===== config.mk =====
export PLATFORM = asap7
export DESIGN_NAME = apb_uart_tx
export DESIGN_NICKNAME = d
export VERILOG_FILES = /design/src/rtl/apb_uart_tx_pkg.sv /design/src/rtl/uart_sync_fifo.sv /design/src/rtl/apb_uart_tx.sv
export SDC_FILE = /design/constraint.sdc
export NUM_CORES = 1
export LEC_CHECK = 0
export ABC_AREA = 1
export BUFFER_PORTS_ARGS = -buffer_cell BUFx2_ASAP7_75t_R
export CORE_MARGIN = 1
export CORE_UTILIZATION = 40
export CORNER = BC
export CTS_BUF_LIST = BUFx8_ASAP7_75t_R
export DETAILED_ROUTE_END_ITERATION = 8
export PLACE_DENSITY = 0.67
export SYNTH_ARGS = -nofsm -noshare
export SYNTH_HDL_FRONTEND = slang
export SYNTH_SLANG_ARGS = --single-unit

===== constraint.sdc =====
# times in ps, capacitances in fF
create_clock -name clk -period 470 [get_ports clk]
set_clock_uncertainty 5 [all_clocks]
set_input_delay 23.5 -clock clk [delete_from_list [all_inputs] [get_ports clk]]
set_output_delay 23.5 -clock clk [all_outputs]
set_load 2 [all_outputs]

===== src/rtl/apb_uart_tx_pkg.sv =====
// apb_uart_tx shared types: register offsets, FSM states, CTRL layout.
// Also holds the frame parity helper used when a frame is latched.
package apb_uart_tx_pkg;

  localparam logic [4:0] REG_TXDATA = 5'h00;
  localparam logic [4:0] REG_CTRL   = 5'h04;
  localparam logic [4:0] REG_BAUD   = 5'h08;
  localparam logic [4:0] REG_STATUS = 5'h0C;
  localparam logic [4:0] REG_INTEN  = 5'h10;

  localparam logic [1:0] PAR_NONE = 2'b00;
  localparam logic [1:0] PAR_EVEN = 2'b01;
  localparam logic [1:0] PAR_ODD  = 2'b10;

  typedef enum logic [2:0] {
    IDLE,
    START,
    DATA,
    PARITY,
    STOP
  } tx_state_e;

  typedef struct packed {
    logic       cts_en;
    logic       en;
    logic       stop2;
    logic [1:0] par;
    logic [1:0] dlen;
  } ctrl_t;

  function automatic logic par_on(logic [1:0] par);
    return (par == PAR_EVEN) || (par == PAR_ODD);
  endfunction

  // Only the DLEN+5 transmitted bits contribute to parity.
  function automatic logic par_bit(logic [7:0] d,
                                   logic [1:0] dlen,
                                   logic [1:0] par);
    logic [7:0] m;
    m = ~(8'hFF << (4'(dlen) + 4'd5));
    return (^(d & m)) ^ (par == PAR_ODD);
  endfunction

endpackage


===== src/rtl/uart_sync_fifo.sv =====
// Synchronous FIFO with flush and level output.
// A push while full is dropped; flush overrides push and pop.
module uart_sync_fifo #(
  parameter int WIDTH = 8,
  parameter int DEPTH = 16,
  localparam int AW = $clog2(DEPTH)
) (
  input  logic             clk,
  input  logic             rst_n,
  input  logic             push_i,
  input  logic [WIDTH-1:0] data_i,
  input  logic             pop_i,
  input  logic             flush_i,
  output logic [WIDTH-1:0] data_o,
  output logic             full_o,
  output logic             empty_o,
  output logic [AW:0]      level_o
);

  logic [WIDTH-1:0] mem_q [DEPTH];
  logic [AW-1:0]    wp_q, rp_q;
  logic [AW:0]      cnt_q;
  logic             do_push, do_pop;

  assign full_o  = cnt_q == (AW+1)'(DEPTH);
  assign empty_o = cnt_q == '0;
  assign do_push = push_i & ~full_o & ~flush_i;
  assign do_pop  = pop_i & ~empty_o & ~flush_i;
  assign data_o  = mem_q[rp_q];
  assign level_o = cnt_q;

  always_ff @(posedge clk) begin
    if (!rst_n || flush_i) begin
      wp_q  <= '0;
      rp_q  <= '0;
      cnt_q <= '0;
    end else begin
      if (do_push) wp_q <= wp_q + 1'b1;
      if (do_pop)  rp_q <= rp_q + 1'b1;
      cnt_q <= cnt_q + (AW+1)'(do_push)
                     - (AW+1)'(do_pop);
    end
  end

  always_ff @(posedge clk) begin
    if (do_push) mem_q[wp_q] <= data_i;
  end

endmodule


===== src/rtl/apb_uart_tx.sv =====
// APB-programmable UART transmitter with TX FIFO,
// runtime frame format, baud divisor and CTS flow control.
import apb_uart_tx_pkg::*;

module apb_uart_tx #(
  parameter int          APB_ADDR_WIDTH = 12,
  parameter int          APB_DATA_WIDTH = 32,
  parameter int          FIFO_DEPTH     = 16,
  parameter int          DIV_WIDTH      = 16,
  parameter int unsigned DIV_RESET      = 'd867
) (
  input  logic                      clk,
  input  logic                      reset_n,
  input  logic [APB_ADDR_WIDTH-1:0] apb_paddr,
  input  logic                      apb_psel,
  input  logic                      apb_penable,
  input  logic                      apb_pwrite,
  input  logic [APB_DATA_WIDTH-1:0] apb_pwdata,
  output logic                      apb_pready,
  output logic [APB_DATA_WIDTH-1:0] apb_prdata,
  output logic                      apb_pslverr,
  input  logic                      cts_n,
  output logic                      tx,
  output logic                      irq
);

  localparam int LW = $clog2(FIFO_DEPTH) + 1;

  logic                 access, wr, mapped;
  logic [4:0]           addr;
  ctrl_t                ctrl_q;
  logic [DIV_WIDTH-1:0] div_q;
  logic                 ie_q;
  logic                 f_push, f_pop, f_flush;
  logic                 f_full, f_empty;
  logic [7:0]           f_data;
  logic [LW-1:0]        f_level;
  logic                 cts_s1_q, cts_s2_q;
  tx_state_e            state_q;
  logic [DIV_WIDTH-1:0] cnt_q, fdiv_q;
  logic [2:0]           bit_q;
  logic [7:0]           sh_q;
  logic [1:0]           fdlen_q, fpar_q;
  logic                 fstop2_q, fpb_q, stop2nd_q;
  logic                 tx_q, irq_q;
  logic                 start_ok, bit_end, frame_end;
  logic                 unused_bits;

  assign unused_bits = ^{apb_paddr, apb_pwdata};

  assign access = apb_psel & apb_penable;
  assign wr     = access & apb_pwrite;
  assign addr   = apb_paddr[4:0];
  assign mapped = addr inside {REG_TXDATA, REG_CTRL,
                               REG_BAUD, REG_STATUS,
                               REG_INTEN};

  assign apb_pready  = access;
  assign apb_pslverr = access & (~mapped | (apb_pwrite &
    ((addr == REG_TXDATA && f_full) ||
     addr == REG_STATUS)));

  always_comb begin
    apb_prdata = '0;
    if (access) begin
      case (addr)
        REG_CTRL:   apb_prdata[6:0] = ctrl_q;
        REG_BAUD:   apb_prdata[DIV_WIDTH-1:0] = div_q;
        REG_STATUS: begin
          apb_prdata[0]    = state_q != IDLE;
          apb_prdata[1]    = f_full;
          apb_prdata[2]    = f_empty;
          apb_prdata[15:8] = 8'(f_level);
        end
        REG_INTEN:  apb_prdata[0] = ie_q;
        default:    apb_prdata = '0;
      endcase
    end
  end

  always_ff @(posedge clk) begin
    if (!reset_n) begin
      ctrl_q <= '0;
      div_q  <= DIV_WIDTH'(DIV_RESET);
      ie_q   <= 1'b0;
    end else if (wr) begin
      case (addr)
        REG_CTRL:  ctrl_q <= ctrl_t'(apb_pwdata[6:0]);
        REG_BAUD:  div_q  <= apb_pwdata[DIV_WIDTH-1:0];
        REG_INTEN: ie_q   <= apb_pwdata[0];
        default:   ;
      endcase
    end
  end

  assign f_push  = wr && addr == REG_TXDATA;
  assign f_flush = wr && addr == REG_CTRL && apb_pwdata[7];

  uart_sync_fifo #(
    .WIDTH (8),
    .DEPTH (FIFO_DEPTH)
  ) u_fifo (
    .clk     (clk),
    .rst_n   (reset_n),
    .push_i  (f_push),
    .data_i  (apb_pwdata[7:0]),
    .pop_i   (f_pop),
    .flush_i (f_flush),
    .data_o  (f_data),
    .full_o  (f_full),
    .empty_o (f_empty),
    .level_o (f_level)
  );

  always_ff @(posedge clk) begin
    if (!reset_n) begin
      cts_s1_q <= 1'b1;
      cts_s2_q <= 1'b1;
    end else begin
      cts_s1_q <= cts_n;
      cts_s2_q <= cts_s1_q;
    end
  end

  assign start_ok  = ctrl_q.en & ~f_empty &
                     (~ctrl_q.cts_en | ~cts_s2_q);
  assign bit_end   = cnt_q == fdiv_q;
  assign frame_end = state_q == STOP && bit_end &&
                     (!fstop2_q || stop2nd_q);
  assign f_pop     = start_ok &&
                     (state_q == IDLE || frame_end);

  always_ff @(posedge clk) begin
    if (!reset_n) begin
      state_q   <= IDLE;
      tx_q      <= 1'b1;
      cnt_q     <= '0;
      bit_q     <= '0;
      sh_q      <= '0;
      fdlen_q   <= '0;
      fpar_q    <= PAR_NONE;
      fstop2_q  <= 1'b0;
      fdiv_q    <= '0;
      fpb_q     <= 1'b0;
      stop2nd_q <= 1'b0;
    end else begin
      cnt_q <= bit_end ? '0 : cnt_q + 1'b1;
      if (f_pop) begin
        // Frame format is frozen here for the whole frame.
        state_q   <= START;
        tx_q      <= 1'b0;
        cnt_q     <= '0;
        sh_q      <= f_data;
        fdlen_q   <= ctrl_q.dlen;
        fpar_q    <= ctrl_q.par;
        fstop2_q  <= ctrl_q.stop2;
        fdiv_q    <= div_q;
        fpb_q     <= par_bit(f_data, ctrl_q.dlen,
                             ctrl_q.par);
        stop2nd_q <= 1'b0;
      end else begin
        case (state_q)
          IDLE: begin
            tx_q  <= 1'b1;
            cnt_q <= '0;
          end
          START: if (bit_end) begin
            state_q <= DATA;
            bit_q   <= '0;
            tx_q    <= sh_q[0];
          end
          DATA: if (bit_end) begin
            if (bit_q == 3'(fdlen_q) + 3'd4) begin
              if (par_on(fpar_q)) begin
                state_q <= PARITY;
                tx_q    <= fpb_q;
              end else begin
                state_q <= STOP;
                tx_q    <= 1'b1;
              end
            end else begin
              bit_q <= bit_q + 1'b1;
              sh_q  <= sh_q >> 1;
              tx_q  <= sh_q[1];
            end
          end
          PARITY: if (bit_end) begin
            state_q <= STOP;
            tx_q    <= 1'b1;
          end
          STOP: if (bit_end) begin
            if (frame_end) state_q <= IDLE;
            else           stop2nd_q <= 1'b1;
          end
          default: state_q <= IDLE;
        endcase
      end
    end
  end

  always_ff @(posedge clk) begin
    if (!reset_n) irq_q <= 1'b0;
    else irq_q <= ie_q & f_empty & (state_q == IDLE);
  end

  assign tx  = tx_q;
  assign irq = irq_q;

endmodule


==> results by group, run 1 <==
Worst setup path
  – Worst endpoint required time: 521 ps
  – Worst path depth: 17
  – CP Max Fanout: 4
  – Most used cell, CP: NAND2x2
  – Crit path kind: flop to flop
  – Crit. End Element: flop
  – R2R depth: 17
  – WP buf/inv: 1
  – Worst R2R Start: cnt_q[9]
  – RR Endpoint: u_fifo.level_o[4]
  – R2R setup slack: 122 ps
  – Worst Setup EP: u_fifo.level_o[4]
  – CP Launch Type: flop
  – Crit path arrival time: 399 ps
  – Crit path from: cnt_q[9]
  – Crit-path max cell delay: 50 ps
  – Crit path cell chain: XOR2x2 > NOR2x1 > NAND2x1 > NOR2x1 > NAND2x2 > NOR3x1 > OAI21x1 > NOR2x2 > NAND2x2 > NAND2x2 > NAND2x2 > INVx3 > FAx1 > XNOR2x2 > OA21x2 > XOR2x2 > AND2x2
  – CP delay by family, top: simple AND/OR/NAND/NOR gates
  – Slowest cell on the critical path: DFFHQNx1

STA
  – RSZ-0062 raised after global routing: false
  – Tmin final: ~350 ps
  – Worst slew pin tran: 133 ps
  – Tcrit/Tclk final: 0.741
  – Final hold viol count: 0
  – Slew Limit Headroom: 0.583
  – # setup viols final: 0
  – Max Slew Vio Count: 0
  – Final setup TNS: 0 ps
  – Maximum clock rate: 2.87 GHz
  – Final WS setup: 122 ps

Yosys
  – Synthesized cell area: 171 µm²
  – Unique cell type count in the Yosys netlist: 41
  – Register area share after synthesis: 0.386
  – Largest family of logic cells by synthesized area: compound AO/OA/AOI/OAI gates
  – Warnings, synthesis: 1
  – Simple-gate share of the synthesized area: 0.226
  – Adder-cell share of the synthesized area: 0.00120
  – Post-synthesis xor/xnor area fraction: 0.0416
  – Yosys reg bits: about 230
  – Syn Inst Count: 1360
  – Compound-gate portion of the synthesized area: 0.266
  – Syn avg cell area: 0.125 µm²

Floorplanning
  – Starting Density: 0.404
  – Die X: 22.6 µm
  – I/O pins: 86
  – Die area: 513 µm²
  – Die Ht: 22.6 µm
  – Rows: 76
  – Core area: roughly 420 µm²

Global routing
  – Vias in the first global route: 10.4k
  – GRT overflow: 0
  – Total track usage: 0.0787
  – First-pass GRT wire length: 5250 µm
  – Largest net degree at the start of global routing: 72

Layout
  – Fraction of layout cells with a size suffix above 1: 0.264
  – Area added between synthesis and finish: 7.14%
  – Fin util: 0.433
  – Nets@finish: between 1k and 1.5k
  – Ant. Diodes: 0
  – Multi-input logic area: 91.1 µm²
  – Register area: 65.9 µm²
  – Fill count: slightly above 2k
  – Final instance area: 183 µm²

Clock network
  – Post-CTS sizing: 0
  – # hold bufs at CTS: 45
  – H-tree levels: 1
  – CTS tree: built
  – Deepest clock path buffer count: 3
  – Skew-Pair Late Insertion Delay: around 65 ps
  – # Post-CTS Setup Buffers: 0
  – Root buffer cell: BUFx8
  – Number of buffers created by CTS: 26
  – Clock-pin slew on the worst setup and hold paths: around 12 ps
  – Number of clock sinks: 226

Routing
  – DRT iter0 DRCs: 184
  – WL final: 3360 µm
  – DR DRC count: 0
  – M2 wire length: 1380 µm
  – M3 WL: 1640 µm
  – WL per Instance: 2.12 µm
  – Pre-Repair DR Iteration Count: 4
  – Vias per Instance: 7.11
  – Vias: around 11k
  – M4 Wirelength: approximately 230 µm
  – Antenna-violating nets left: 0

Power
  – Tot Pwr: between 1 and 1.5 mW
  – Worst IR drop on VDD: roughly 3.5 mV
  – P_leak: 124 nW
  – Pwr dens: 8190 nW/µm²

Placed design
  – Routability cong.: between 0.5 and 0.6
  – IO Port Bufs: 46
  – Dpl cell area: about 170 µm²
  – HPWL after DPL: 2190 µm
  – Post-Place Worst Slack: approximately 120 ps

Run
  – Max-cap violations: 0

Min path
  – Hold Path Class: input pin to flop

Run status
  – Status: complete, no violations
kinds of logic after synthesis:
kind of cell | Yosys count
buffers and inverters | 235
flip-flops | 226
adder cells (fa/ha/maj) | 1
other | 1
AND/OR/NAND/NOR | 411
AO/OA/AOI/OAI | 442
XOR/XNOR | 44
area by class of cell:
type	instances	share of cell area
clock inverters	15	0.00535
clock buffers	32	0.0306
multi-input cells	898	0.499
inverters	149	0.0361
repair buffers	98	0.0403
flip-flops and latches	226	0.361
well taps	152	0.0243
tie cells	16	0.00383
worst register-to-register path, stage by stage (launching register included):
cell,delay [ps]
DFFHQNx1,50
XOR2x2,33
NOR2x1,9
NAND2x1,11
NOR2x1,14
NAND2x2,15
NOR3x1,13
OAI21x1,22
NOR2x2,21
NAND2x2,18
NAND2x2,12
NAND2x2,11
INVx3,10
FAx1,18
XNOR2x2,30
OA21x2,14
XOR2x2,23
AND2x2,14
cells in the mapped netlist, drive strengths merged:
| library cell | n | area, µm² |
|---|---|---|
| OR4 | 4 | 0.408 |
| XNOR2 | 19 | 3.05 |
| INV | 149 | 6.59 |
| AOI221 | 1 | 0.204 |
| NAND2 | 210 | 18.7 |
| BUF | 86 | 6.87 |
| AO32 | 13 | 1.52 |
| AND5 | 2 | 0.233 |
| AO221 | 2 | 0.292 |
| DFFHQN | 226 | 65.9 |
| OR2 | 2 | 0.175 |
| OA211 | 4 | 0.467 |
| AOI21 | 89 | 10.4 |
| TIELO | 1 | 0.0437 |
| AOI22 | 1 | 0.146 |
| AND2 | 22 | 1.98 |
| AO21 | 147 | 12.9 |
| NOR3 | 2 | 0.452 |
| AO22 | 5 | 0.656 |
| OAI22 | 1 | 0.146 |
| FA | 1 | 0.204 |
| NAND3 | 7 | 1.12 |
| NOR2 | 104 | 9.21 |
| OR3 | 1 | 0.0875 |
| AND4 | 2 | 0.204 |
| OAI21 | 27 | 3.15 |
| AND3 | 54 | 5.79 |
| OR5 | 1 | 0.117 |
| OA21 | 152 | 15.5 |
| XOR2 | 25 | 4.04 |
layer usage:
metal  part of all wire  global-route usage  up-vias
M6                    0                   0        0
M5                0.032              0.0156        0
M7                    0                   0        -
M1                    -                   -     4519
M4                0.067              0.0126      112
M2                 0.41               0.188     6147
M3                 0.49               0.164      495
flip-flops by register name (all words and copies together), names as in the netlist, 4 cells and up, named ones only:
| name | flops |
|---|---|
| div_q | 16 |
| ctrl_q | 7 |
| fdiv_q | 16 |
| u_fifo.rp_q | 4 |
| u_fifo.level_o | 5 |
| cnt_q | 16 |
| u_fifo.wp_q | 4 |
| u_fifo.mem_q | 128 |
| sh_q | 8 |
report_power, final:
part / internal [mW] / switching [mW] / total (mW) / leakage [nW]
clock: 0.315 / 0.263 / 0.578 / 5.23
combinational: 0.0709 / 0.0970 / 0.168 / 85.0
sequential: 0.742 / 0.00848 / 0.751 / 33.4
metrics by stage:
step                instances  hold slack (ps)
CTS                      1586           0.0387
finish                   1586             2.22
floorplan                1375             22.1
global placement         1494             26.7
global route             1586            0.349
detailed placement       1494             27.2
cell usage in the layout, fill, tap and decap left out, types with 4 or more instances in the layout:
cell      instances
AND3x1           44
BUFx3             5
NAND3x1           7
INVx2             4
DFFHQNx1        225
BUFx8            32
AO22x1            5
AOI21x1          89
NAND2x2           6
NAND2x1         204
NOR2x1          102
AO32x1           13
XNOR2x2          19
OR4x1             4
XOR2x2           23
BUFx2            91
OA211x2           4
OA21x2          152
AND3x4            9
AO21x1          147
OAI21x1          27
AND2x2           21
INVx1           158
TIELOx1          16
worst min path at each step:
| stage | slack (ps) | startpoint | endpoint | depth (start not counted) |
|---|---|---|---|---|
| final | 2 | apb_paddr[4] | ie_q | 4 |
| after detailed placement | 27 | cts_s1_q | cts_s2_q | 1 |
| after floorplan | 22 | apb_pwdata[0] | u_fifo.mem_q[7][0] | 1 |
| after global routing | 0.3 | apb_pwdata[2] | u_fifo.mem_q[1][2] | 3 |
| after global placement | 27 | cts_s1_q | cts_s2_q | 1 |
| after CTS | 0.04 | apb_pwdata[2] | u_fifo.mem_q[2][2] | 3 |
Note: power is estimated with default switching activity, not from simulation.
==> run 2, diff against run 1 <==
--- a/config.mk
+++ b/config.mk
@@ -5,14 +5,14 @@
 export SDC_FILE = /design/constraint.sdc
 export NUM_CORES = 1
 export LEC_CHECK = 0
-export ABC_AREA = 1
+export ABC_AREA = 0
 export BUFFER_PORTS_ARGS = -buffer_cell BUFx2_ASAP7_75t_R
 export CORE_MARGIN = 1
 export CORE_UTILIZATION = 40
 export CORNER = BC
 export CTS_BUF_LIST = BUFx8_ASAP7_75t_R
 export DETAILED_ROUTE_END_ITERATION = 8
-export PLACE_DENSITY = 0.67
+export PLACE_DENSITY = 0.69
 export SYNTH_ARGS = -nofsm -noshare
 export SYNTH_HDL_FRONTEND = slang
 export SYNTH_SLANG_ARGS = --single-unit
==> constraint.sdc (replaced) <==
# times in ps, capacitances in fF
create_clock -name clk -period 300 [get_ports clk]
set_clock_uncertainty 5 [all_clocks]
set_input_delay 15 -clock clk [delete_from_list [all_inputs] [get_ports clk]]
set_output_delay 15 -clock clk [all_outputs]
set_load 2 [all_outputs]
==> results by group, run 2 <==
Layout
  – Register area: 65.9 µm² (about the same)
  – Finished Layout Cells: 1553 (-2.1%)
  – Nets@finish: 1439 (-1.8%)
  – Fraction of layout cells with a size suffix above 1: 0.417 (+0.154)
  – Ant. Diodes: 0 (unchanged)
  – Fin util: 0.459 (+0.0266)
  – Most frequent cells in the layout: DFFHQNx1 (224), NAND2x1 (212), INVx1 (131)
  – Commonest non-fill, non-tap cell in the layout: DFFHQNx1
  – Top reg by flops: u_fifo.mem_q
  – Multi-input logic area: 80.1 µm² (-12%)
  – Area added between synthesis and finish: 13.0%
  – Fill count: 1934 (-4.2%)
  – Max reg flops: 128 (unchanged)

Yosys
  – Yosys reg bits: 226 (unchanged)
  – Synthesized cell area: 160 µm² (-6.3%)
  – Warnings, synthesis: 1 (unchanged)
  – Most common cell in the netlist: DFFHQNx1
  – Post-synth top area cell: DFFHQNx1
  – Syn Inst Count: 1249 (-8.2%)
  – Synth area leaders: DFFHQNx1 (41%), NAND2x1 (12%), OA211x2 (8.0%)
  – Asr flop ratio synth: 0 (unchanged)
  – Post-synth top cells: DFFHQNx1 (226), NAND2x1 (212), OA21x2 (122), INVx1 (119), OA211x2 (109)
  – Main synth FF type: DFFHQNx1
  – Syn avg cell area: 0.128 µm² (+2.0%)
  – Register area share after synthesis: 0.413 (+0.0262)
  – Top-area cell type share of the netlist area: 0.413 (+0.0262)
  – Unique cell type count in the Yosys netlist: 35 (-15%)

STA
  – Final WS setup: -23.0 ps (-145 ps)
  – Slew Limit Headroom: 0.585 (+0.00153)
  – Final hold viol count: 0 (unchanged)
  – Maximum clock rate: 3.10 GHz (+7.8%)
  – Final setup TNS: -41.3 ps (-41.3 ps)
  – Tmin final: 323 ps (-25.4 ps)
  – Tcrit/Tclk final: 1.08 (+0.336)
  – RSZ-0062 raised after global routing: true
  – Max Slew Vio Count: 0 (unchanged)
  – # setup viols final: 2 (+2)
  – Worst slew pin tran: 133 ps (-0.489 ps)
  – Worst hold slack: 2.17 ps (-0.0462 ps)

Clock network
  – Number of clock sinks: 226 (unchanged)
  – H-tree levels: 1 (unchanged)
  – Root buffer cell: BUFx8
  – Number of buffers created by CTS: 27 (+3.8%)
  – CTS tree: built
  – Clock-pin slew on the worst setup and hold paths: 12 ps (about the same)
  – Skew-Pair Late Insertion Delay: 64 ps (about the same)
  – Deepest clock path buffer count: 3 (unchanged)

Global routing
  – Vias in the first global route: 9860 (-5.5%)
  – GRT overflow: 0 (unchanged)
  – Largest net degree at the start of global routing: 55 (-24%)
  – M4 GRT Util: 0.0152 (+0.00265)
  – M2 Use GR: 0.205 (+0.0165)
  – GRT busiest layer: M2
  – First-pass GRT wire length: 5140 µm (-2.1%)
  – Global Route M3 Usage: 0.162 (-0.00193)
  – Total track usage: 0.0821 (+0.00341)

Floorplanning
  – Die X: 22.0 µm (-2.9%)
  – Rows: 73 (-3.9%)
  – Starting Density: 0.407 (+0.00273)
  – Die Ht: 22.0 µm (-2.9%)
  – Die area: 483 µm² (-5.8%)
  – Core area: 393 µm² (-7.0%)
  – I/O pins: 86 (unchanged)

Run
  – Max-cap violations: 0 (unchanged)

Worst setup path
  – Crit path from: cnt_q[12]
  – R2R setup slack: -23 ps (-145 ps)
  – RR Endpoint: u_fifo.level_o[4]
  – Crit. End Element: flop
  – Worst endpoint required time: 350 ps (-170 ps)
  – R2R depth: 13 (-4)
  – Crit path arrival time: 374 ps (-26 ps)
  – Crit path kind: flop to flop
  – Worst R2R Start: cnt_q[12]
  – CP Max Fanout: 3 (-1)
  – CP Launch Type: flop

Routing
  – M3 WL: 1600 µm (-2.7%)
  – M4 Wirelength: 288 µm (+27%)
  – WL per Instance: 2.16 µm (+1.9%)
  – Vias: 11.3k (+0.21%)
  – M2 wire length: 1380 µm (-0.29%)
  – DRT iter0 DRCs: 187 (+1.6%)
  – WL final: 3350 µm (-0.27%)
  – DR DRC count: 0 (unchanged)
  – Pre-Repair DR Iteration Count: 4 (unchanged)
  – Vias per Instance: 7.27 (+2.3%)
  – Antenna-violating nets left: 0 (unchanged)

Power
  – Net Sw Frac: 0.238 (-0.00887)
  – Worst IR drop on VDD: 7.25 mV (+110%)
  – Register share of total power: 0.496 (-0.005)
  – Pwr dens: 13200 nW/µm² (+61%)
  – Internal power: 1.81 mW (+61%)
  – NetSw: 0.565 mW (+53%)
  – Clock power frac: 0.396 (+0.010)
  – Gate power share: 0.108 (-0.004)
  – P_leak: 135 nW (+9.5%)

Placed design
  – Inst Count DP: 1440 (-3.6%)
  – IO Port Bufs: 46 (unchanged)
  – HPWL after DPL: 2270 µm (+3.4%)
  – Routability cong.: 0.577 (+0.33%)
  – Post-Place Worst Slack: -32.1 ps (-150 ps)

Min path
  – Hold path cells: 4 (unchanged)
  – Min-Delay Endpoint: u_fifo.mem_q[15][3]
  – Hold Path Class: input pin to flop
  – Hold Startpoint: apb_pwdata[3]

Run status
  – Failing checks: setup timing
  – Status: finished, violations left
==> run 2: cell count changes after synthesis, moves of 30 or more <==
cell,delta
OA211x2,+105
AOI21x1,-85
NOR2x1,-67
AO21x1,-59
BUFx2,+31
OA21x2,-30
==> run 2: layout make-up <==
type                            instances  share of cell area
Multi-Input combinational cell        790               0.444
Sequential cell                       226               0.365
Timing Repair Buffer                  207              0.0969
Clock buffer                           34              0.0330
Inverter                              120              0.0292
Tap cell                              146              0.0236
Clock inverter                         14             0.00404
Tie cell                               16             0.00388
==> run 2: logic make-up (layout without fill, tap and decap cells) <==
| group | after synthesis | after routing | share of synthesized area |
|---|---|---|---|
| AND/OR/NAND/NOR | 386 | 386 | 0.215 |
| AO/OA/AOI/OAI | 364 | 364 | 0.245 |
| buffers and inverters | 232 | 375 | 0.0861 |
| flip-flops | 226 | 226 | 0.413 |
| XOR/XNOR | 39 | 39 | 0.0393 |
| adder cells (fa/ha/maj) | 1 | 1 | 0.00128 |
| other | 1 | 16 | 0.000274 |
==> run 2: metrics by stage <==
step	area [µm²]	total power, mW
detailed placement	169	1.46
global placement	169	1.46
global route	180	2.43
CTS	180	2.38
floorplan	160	1.42
finish	180	2.38
==> run 2: worst max path at each step <==
| stage | cells after the start | end |
|---|---|---|
| floorplan | 13 | u_fifo.level_o[4] |
| global placement | 13 | u_fifo.level_o[4] |
| detailed placement | 13 | u_fifo.level_o[4] |
| CTS | 13 | u_fifo.level_o[4] |
| global route | 13 | u_fifo.level_o[4] |
| finish | 13 | u_fifo.level_o[4] |
==> run 2: what timing repair did <==
action,CTS,global route
resized for setup,0,2
hold buffers,56,1
pin swaps,2,4
endpoints found under the setup margin,2,7
setup buffers,2,6
endpoints found under the hold margin,157,1
==> run 2: power by group through the flow <==
| stage | clock, mW | combinational (mW) | sequential [mW] |
|---|---|---|---|
| 2_1_floorplan | 0 | 0.209 | 1.21 |
| 3_5_place_dp | 0 | 0.241 | 1.22 |
| 6_report | 0.942 | 0.258 | 1.18 |
| 5_1_grt | 0.987 | 0.268 | 1.18 |
| 4_1_cts | 0.948 | 0.257 | 1.18 |
| 3_3_place_gp | 0 | 0.241 | 1.22 |
==> run 2: layer usage <==
metal  vias up  part of all wire
M3         576              0.48
M7           -                 0
M5           0             0.025
M6           0                 0
M2        6179              0.41
M1        4451                 -
M4          91             0.086
==> run 2: critical path, stage by stage, from the launching register on <==
cell	delay, ps
DFFHQNx1	44
XOR2x2	23
OR4x1	24
OR5x1	30
OA31x2	21
OR3x2	27
XNOR2x2	23
AND2x4	15
FAx1	18
OR4x1	30
INVx1	7
AO21x1	13
XNOR2x2	21
AND2x2	14
==> run 3, diff against run 2 <==
--- a/config.mk
+++ b/config.mk
@@ -12,6 +12,7 @@
 export CORNER = BC
 export CTS_BUF_LIST = BUFx8_ASAP7_75t_R
 export DETAILED_ROUTE_END_ITERATION = 8
+export HOLD_SLACK_MARGIN = 10.0
 export PLACE_DENSITY = 0.69
 export SYNTH_ARGS = -nofsm -noshare
 export SYNTH_HDL_FRONTEND = slang
==> results by group, run 3 (synthesis gave the netlist of run 2 again) <==
Layout
  – Fraction of layout cells with a size suffix above 1: 0.424 (+0.00655)
  – Most frequent cells in the layout: DFFHQNx1 (224), NAND2x1 (212), INVx1 (131)
  – Commonest non-fill, non-tap cell in the layout: DFFHQNx1
  – Multi-input logic area: 80.1 µm² (unchanged)
  – Nets@finish: 1455 (+1.1%)
  – Fin util: 0.462 (+0.00297)
  – Fill count: 1949 (+0.78%)
  – Final instance area: 182 µm² (+0.65%)
  – Register area: 65.9 µm² (unchanged)
  – Area added between synthesis and finish: 13.7%
  – Max reg flops: 128 (unchanged)
  – Top reg by flops: u_fifo.mem_q
  – Ant. Diodes: 0 (unchanged)

STA
  – Tmin final: 322 ps (-0.957 ps)
  – Slew Limit Headroom: 0.581 (-0.00355)
  – Tcrit/Tclk final: 1.07 (-0.00319)
  – Maximum clock rate: 3.10 GHz (+0.30%)
  – Max Slew Vio Count: 0 (unchanged)
  – Final hold viol count: 0 (unchanged)
  – Final WS setup: -22.1 ps (+0.957 ps)
  – RSZ-0062 raised after global routing: true
  – Worst slew pin tran: 134 ps (+1.14 ps)
  – # setup viols final: 2 (unchanged)
  – Final setup TNS: -39.2 ps (+2.01 ps)
  – Worst hold slack: 11.8 ps (+9.67 ps)

Run
  – Max-cap violations: 0 (unchanged)

Power
  – Net Sw Frac: 0.237 (-0.000876)
  – P_leak: 136 nW (+0.73%)
  – Register share of total power: 0.496 (about the same)
  – Worst IR drop on VDD: 7.27 mV (+0.21%)
  – Clock power frac: 0.395 (about the same)
  – NetSw: 0.563 mW (-0.34%)
  – Internal power: 1.82 mW (+0.14%)
  – Pwr dens: 13100 nW/µm² (-0.62%)
  – Gate power share: 0.109 (about the same)

Clock network
  – Number of clock sinks: 226 (unchanged)
  – Root buffer cell: BUFx8
  – CTS tree: built
  – Number of buffers created by CTS: 27 (unchanged)
  – Skew-Pair Late Insertion Delay: 64 ps (about the same)
  – H-tree levels: 1 (unchanged)
  – Clock-pin slew on the worst setup and hold paths: 12 ps (about the same)
  – Deepest clock path buffer count: 3 (unchanged)

Worst setup path
  – Slowest cell on the critical path: DFFHQNx1
  – CP Launch Type: flop
  – Crit-path max cell delay: 44 ps (about the same)
  – Crit path cell chain: XOR2x2 > OR4x1 > OR5x1 > OA31x2 > OR3x2 > XNOR2x2 > AND2x4 > FAx1 > OR4x1 > INVx1 > AO21x1 > XNOR2x2 > AND2x2
  – Crit path from: cnt_q[12]
  – Crit path kind: flop to flop
  – Crit path arrival time: 372 ps (about the same)
  – Worst R2R Start: cnt_q[12]
  – CP Max Fanout: 3 (unchanged)
  – Crit. End Element: flop
  – Worst endpoint required time: 350 ps (about the same)

Min path
  – Hold Path Class: input pin to flop
  – Hold Startpoint: apb_pwdata[3]

Routing
  – DR DRC count: 0 (unchanged)
  – M4 Wirelength: 260 µm (-9.7%)
  – Pre-Repair DR Iteration Count: 4 (unchanged)
  – M2 wire length: 1360 µm (-1.2%)
  – WL final: 3320 µm (-0.84%)
  – WL per Instance: 2.12 µm (-1.8%)
  – Antenna-violating nets left: 0 (unchanged)
  – Vias per Instance: 7.17 (-1.5%)
  – M3 WL: 1620 µm (+1.1%)
  – Vias: 11.2k (-0.45%)
  – DRT iter0 DRCs: 206 (+10%)

Run status
  – Status: finished, violations left
  – Failing checks: setup timing

Floorplanning
  – Die X: 22.0 µm (unchanged)
  – Die area: 483 µm² (unchanged)
  – Starting Density: 0.407 (unchanged)
  – Die Ht: 22.0 µm (unchanged)
  – Rows: 73 (unchanged)
  – I/O pins: 86 (unchanged)
  – Core area: 393 µm² (unchanged)

Global routing
  – GRT overflow: 0 (unchanged)
  – Largest net degree at the start of global routing: 55 (unchanged)
  – Vias in the first global route: 10.0k (+1.5%)
  – Total track usage: 0.0819 (-0.000171)
  – First-pass GRT wire length: 5160 µm (+0.25%)

Placed design
  – IO Port Bufs: 46 (unchanged)
  – HPWL after DPL: 2270 µm (unchanged)
  – Routability cong.: 0.577 (unchanged)
  – Dpl cell area: 169 µm² (unchanged)
run 3: cell count changes in the layout (fill, tap and decap cells not counted):
cell   previous run  this run
BUFx2           103       119
run 3: stage by stage:
step	setup WS, ps	cells	total power [mW]
2_1_floorplan	-42.5	1264	1.42
3_3_place_gp	-27.6	1440	1.46
3_5_place_dp	-32.1	1440	1.46
4_1_cts	-25.4	1563	2.39
5_1_grt	-30.7	1569	2.44
6_report	-22.1	1569	2.38
run 3: critical path, delay by kind of cell (launching register included):
| kind | cells | cell delay, ps |
|---|---|---|
| XOR/XNOR | 3 | 66 |
| flip-flops | 1 | 44 |
| AND/OR/NAND/NOR | 6 | 140 |
| adder cells (fa/ha/maj) | 1 | 18 |
| AO/OA/AOI/OAI | 2 | 33 |
| buffers and inverters | 1 | 7 |
run 3: per-layer routing:
metal | vias up | share of wire | track usage
M7 | - | 0 | 0
M6 | 0 | 0 | 0
M5 | 0 | 0.026 | 0.0162
M4 | 92 | 0.078 | 0.0143
M3 | 517 | 0.49 | 0.166
M2 | 6154 | 0.41 | 0.200
M1 | 4483 | - | -
run 3: path summary, 6_finish.rpt:
path,end,slack [ps],depth (start not counted)
setup reg to reg,u_fifo.level_o[4],-22,13
hold / removal,u_fifo.mem_q[12][3],12,4
setup / recovery,u_fifo.level_o[4],-22,13
hold reg to reg,cts_s2_q,28,1
run 3: cell type report:
cell class	instances	area share
multi-input cells	790	0.441
flip-flops and latches	226	0.363
repair buffers	223	0.103
clock buffers	34	0.0328
inverters	120	0.0290
well taps	146	0.0234
clock inverters	14	0.00401
tie cells	16	0.00385
run 3: timing repair:
item	4_1_cts	5_1_grt
pin swaps	2	4
endpoints found under the setup margin	2	7
hold buffers	73	0
setup buffers	2	6
gates resized for setup	0	2
endpoints found under the hold margin	163	0
run 3: power by group through the flow:
stage / registers [mW] / logic [mW] / clock network [mW]
6_report: 1.18 / 0.260 / 0.940
3_3_place_gp: 1.22 / 0.241 / 0
4_1_cts: 1.18 / 0.260 / 0.948
2_1_floorplan: 1.21 / 0.209 / 0
3_5_place_dp: 1.22 / 0.241 / 0
5_1_grt: 1.18 / 0.271 / 0.988
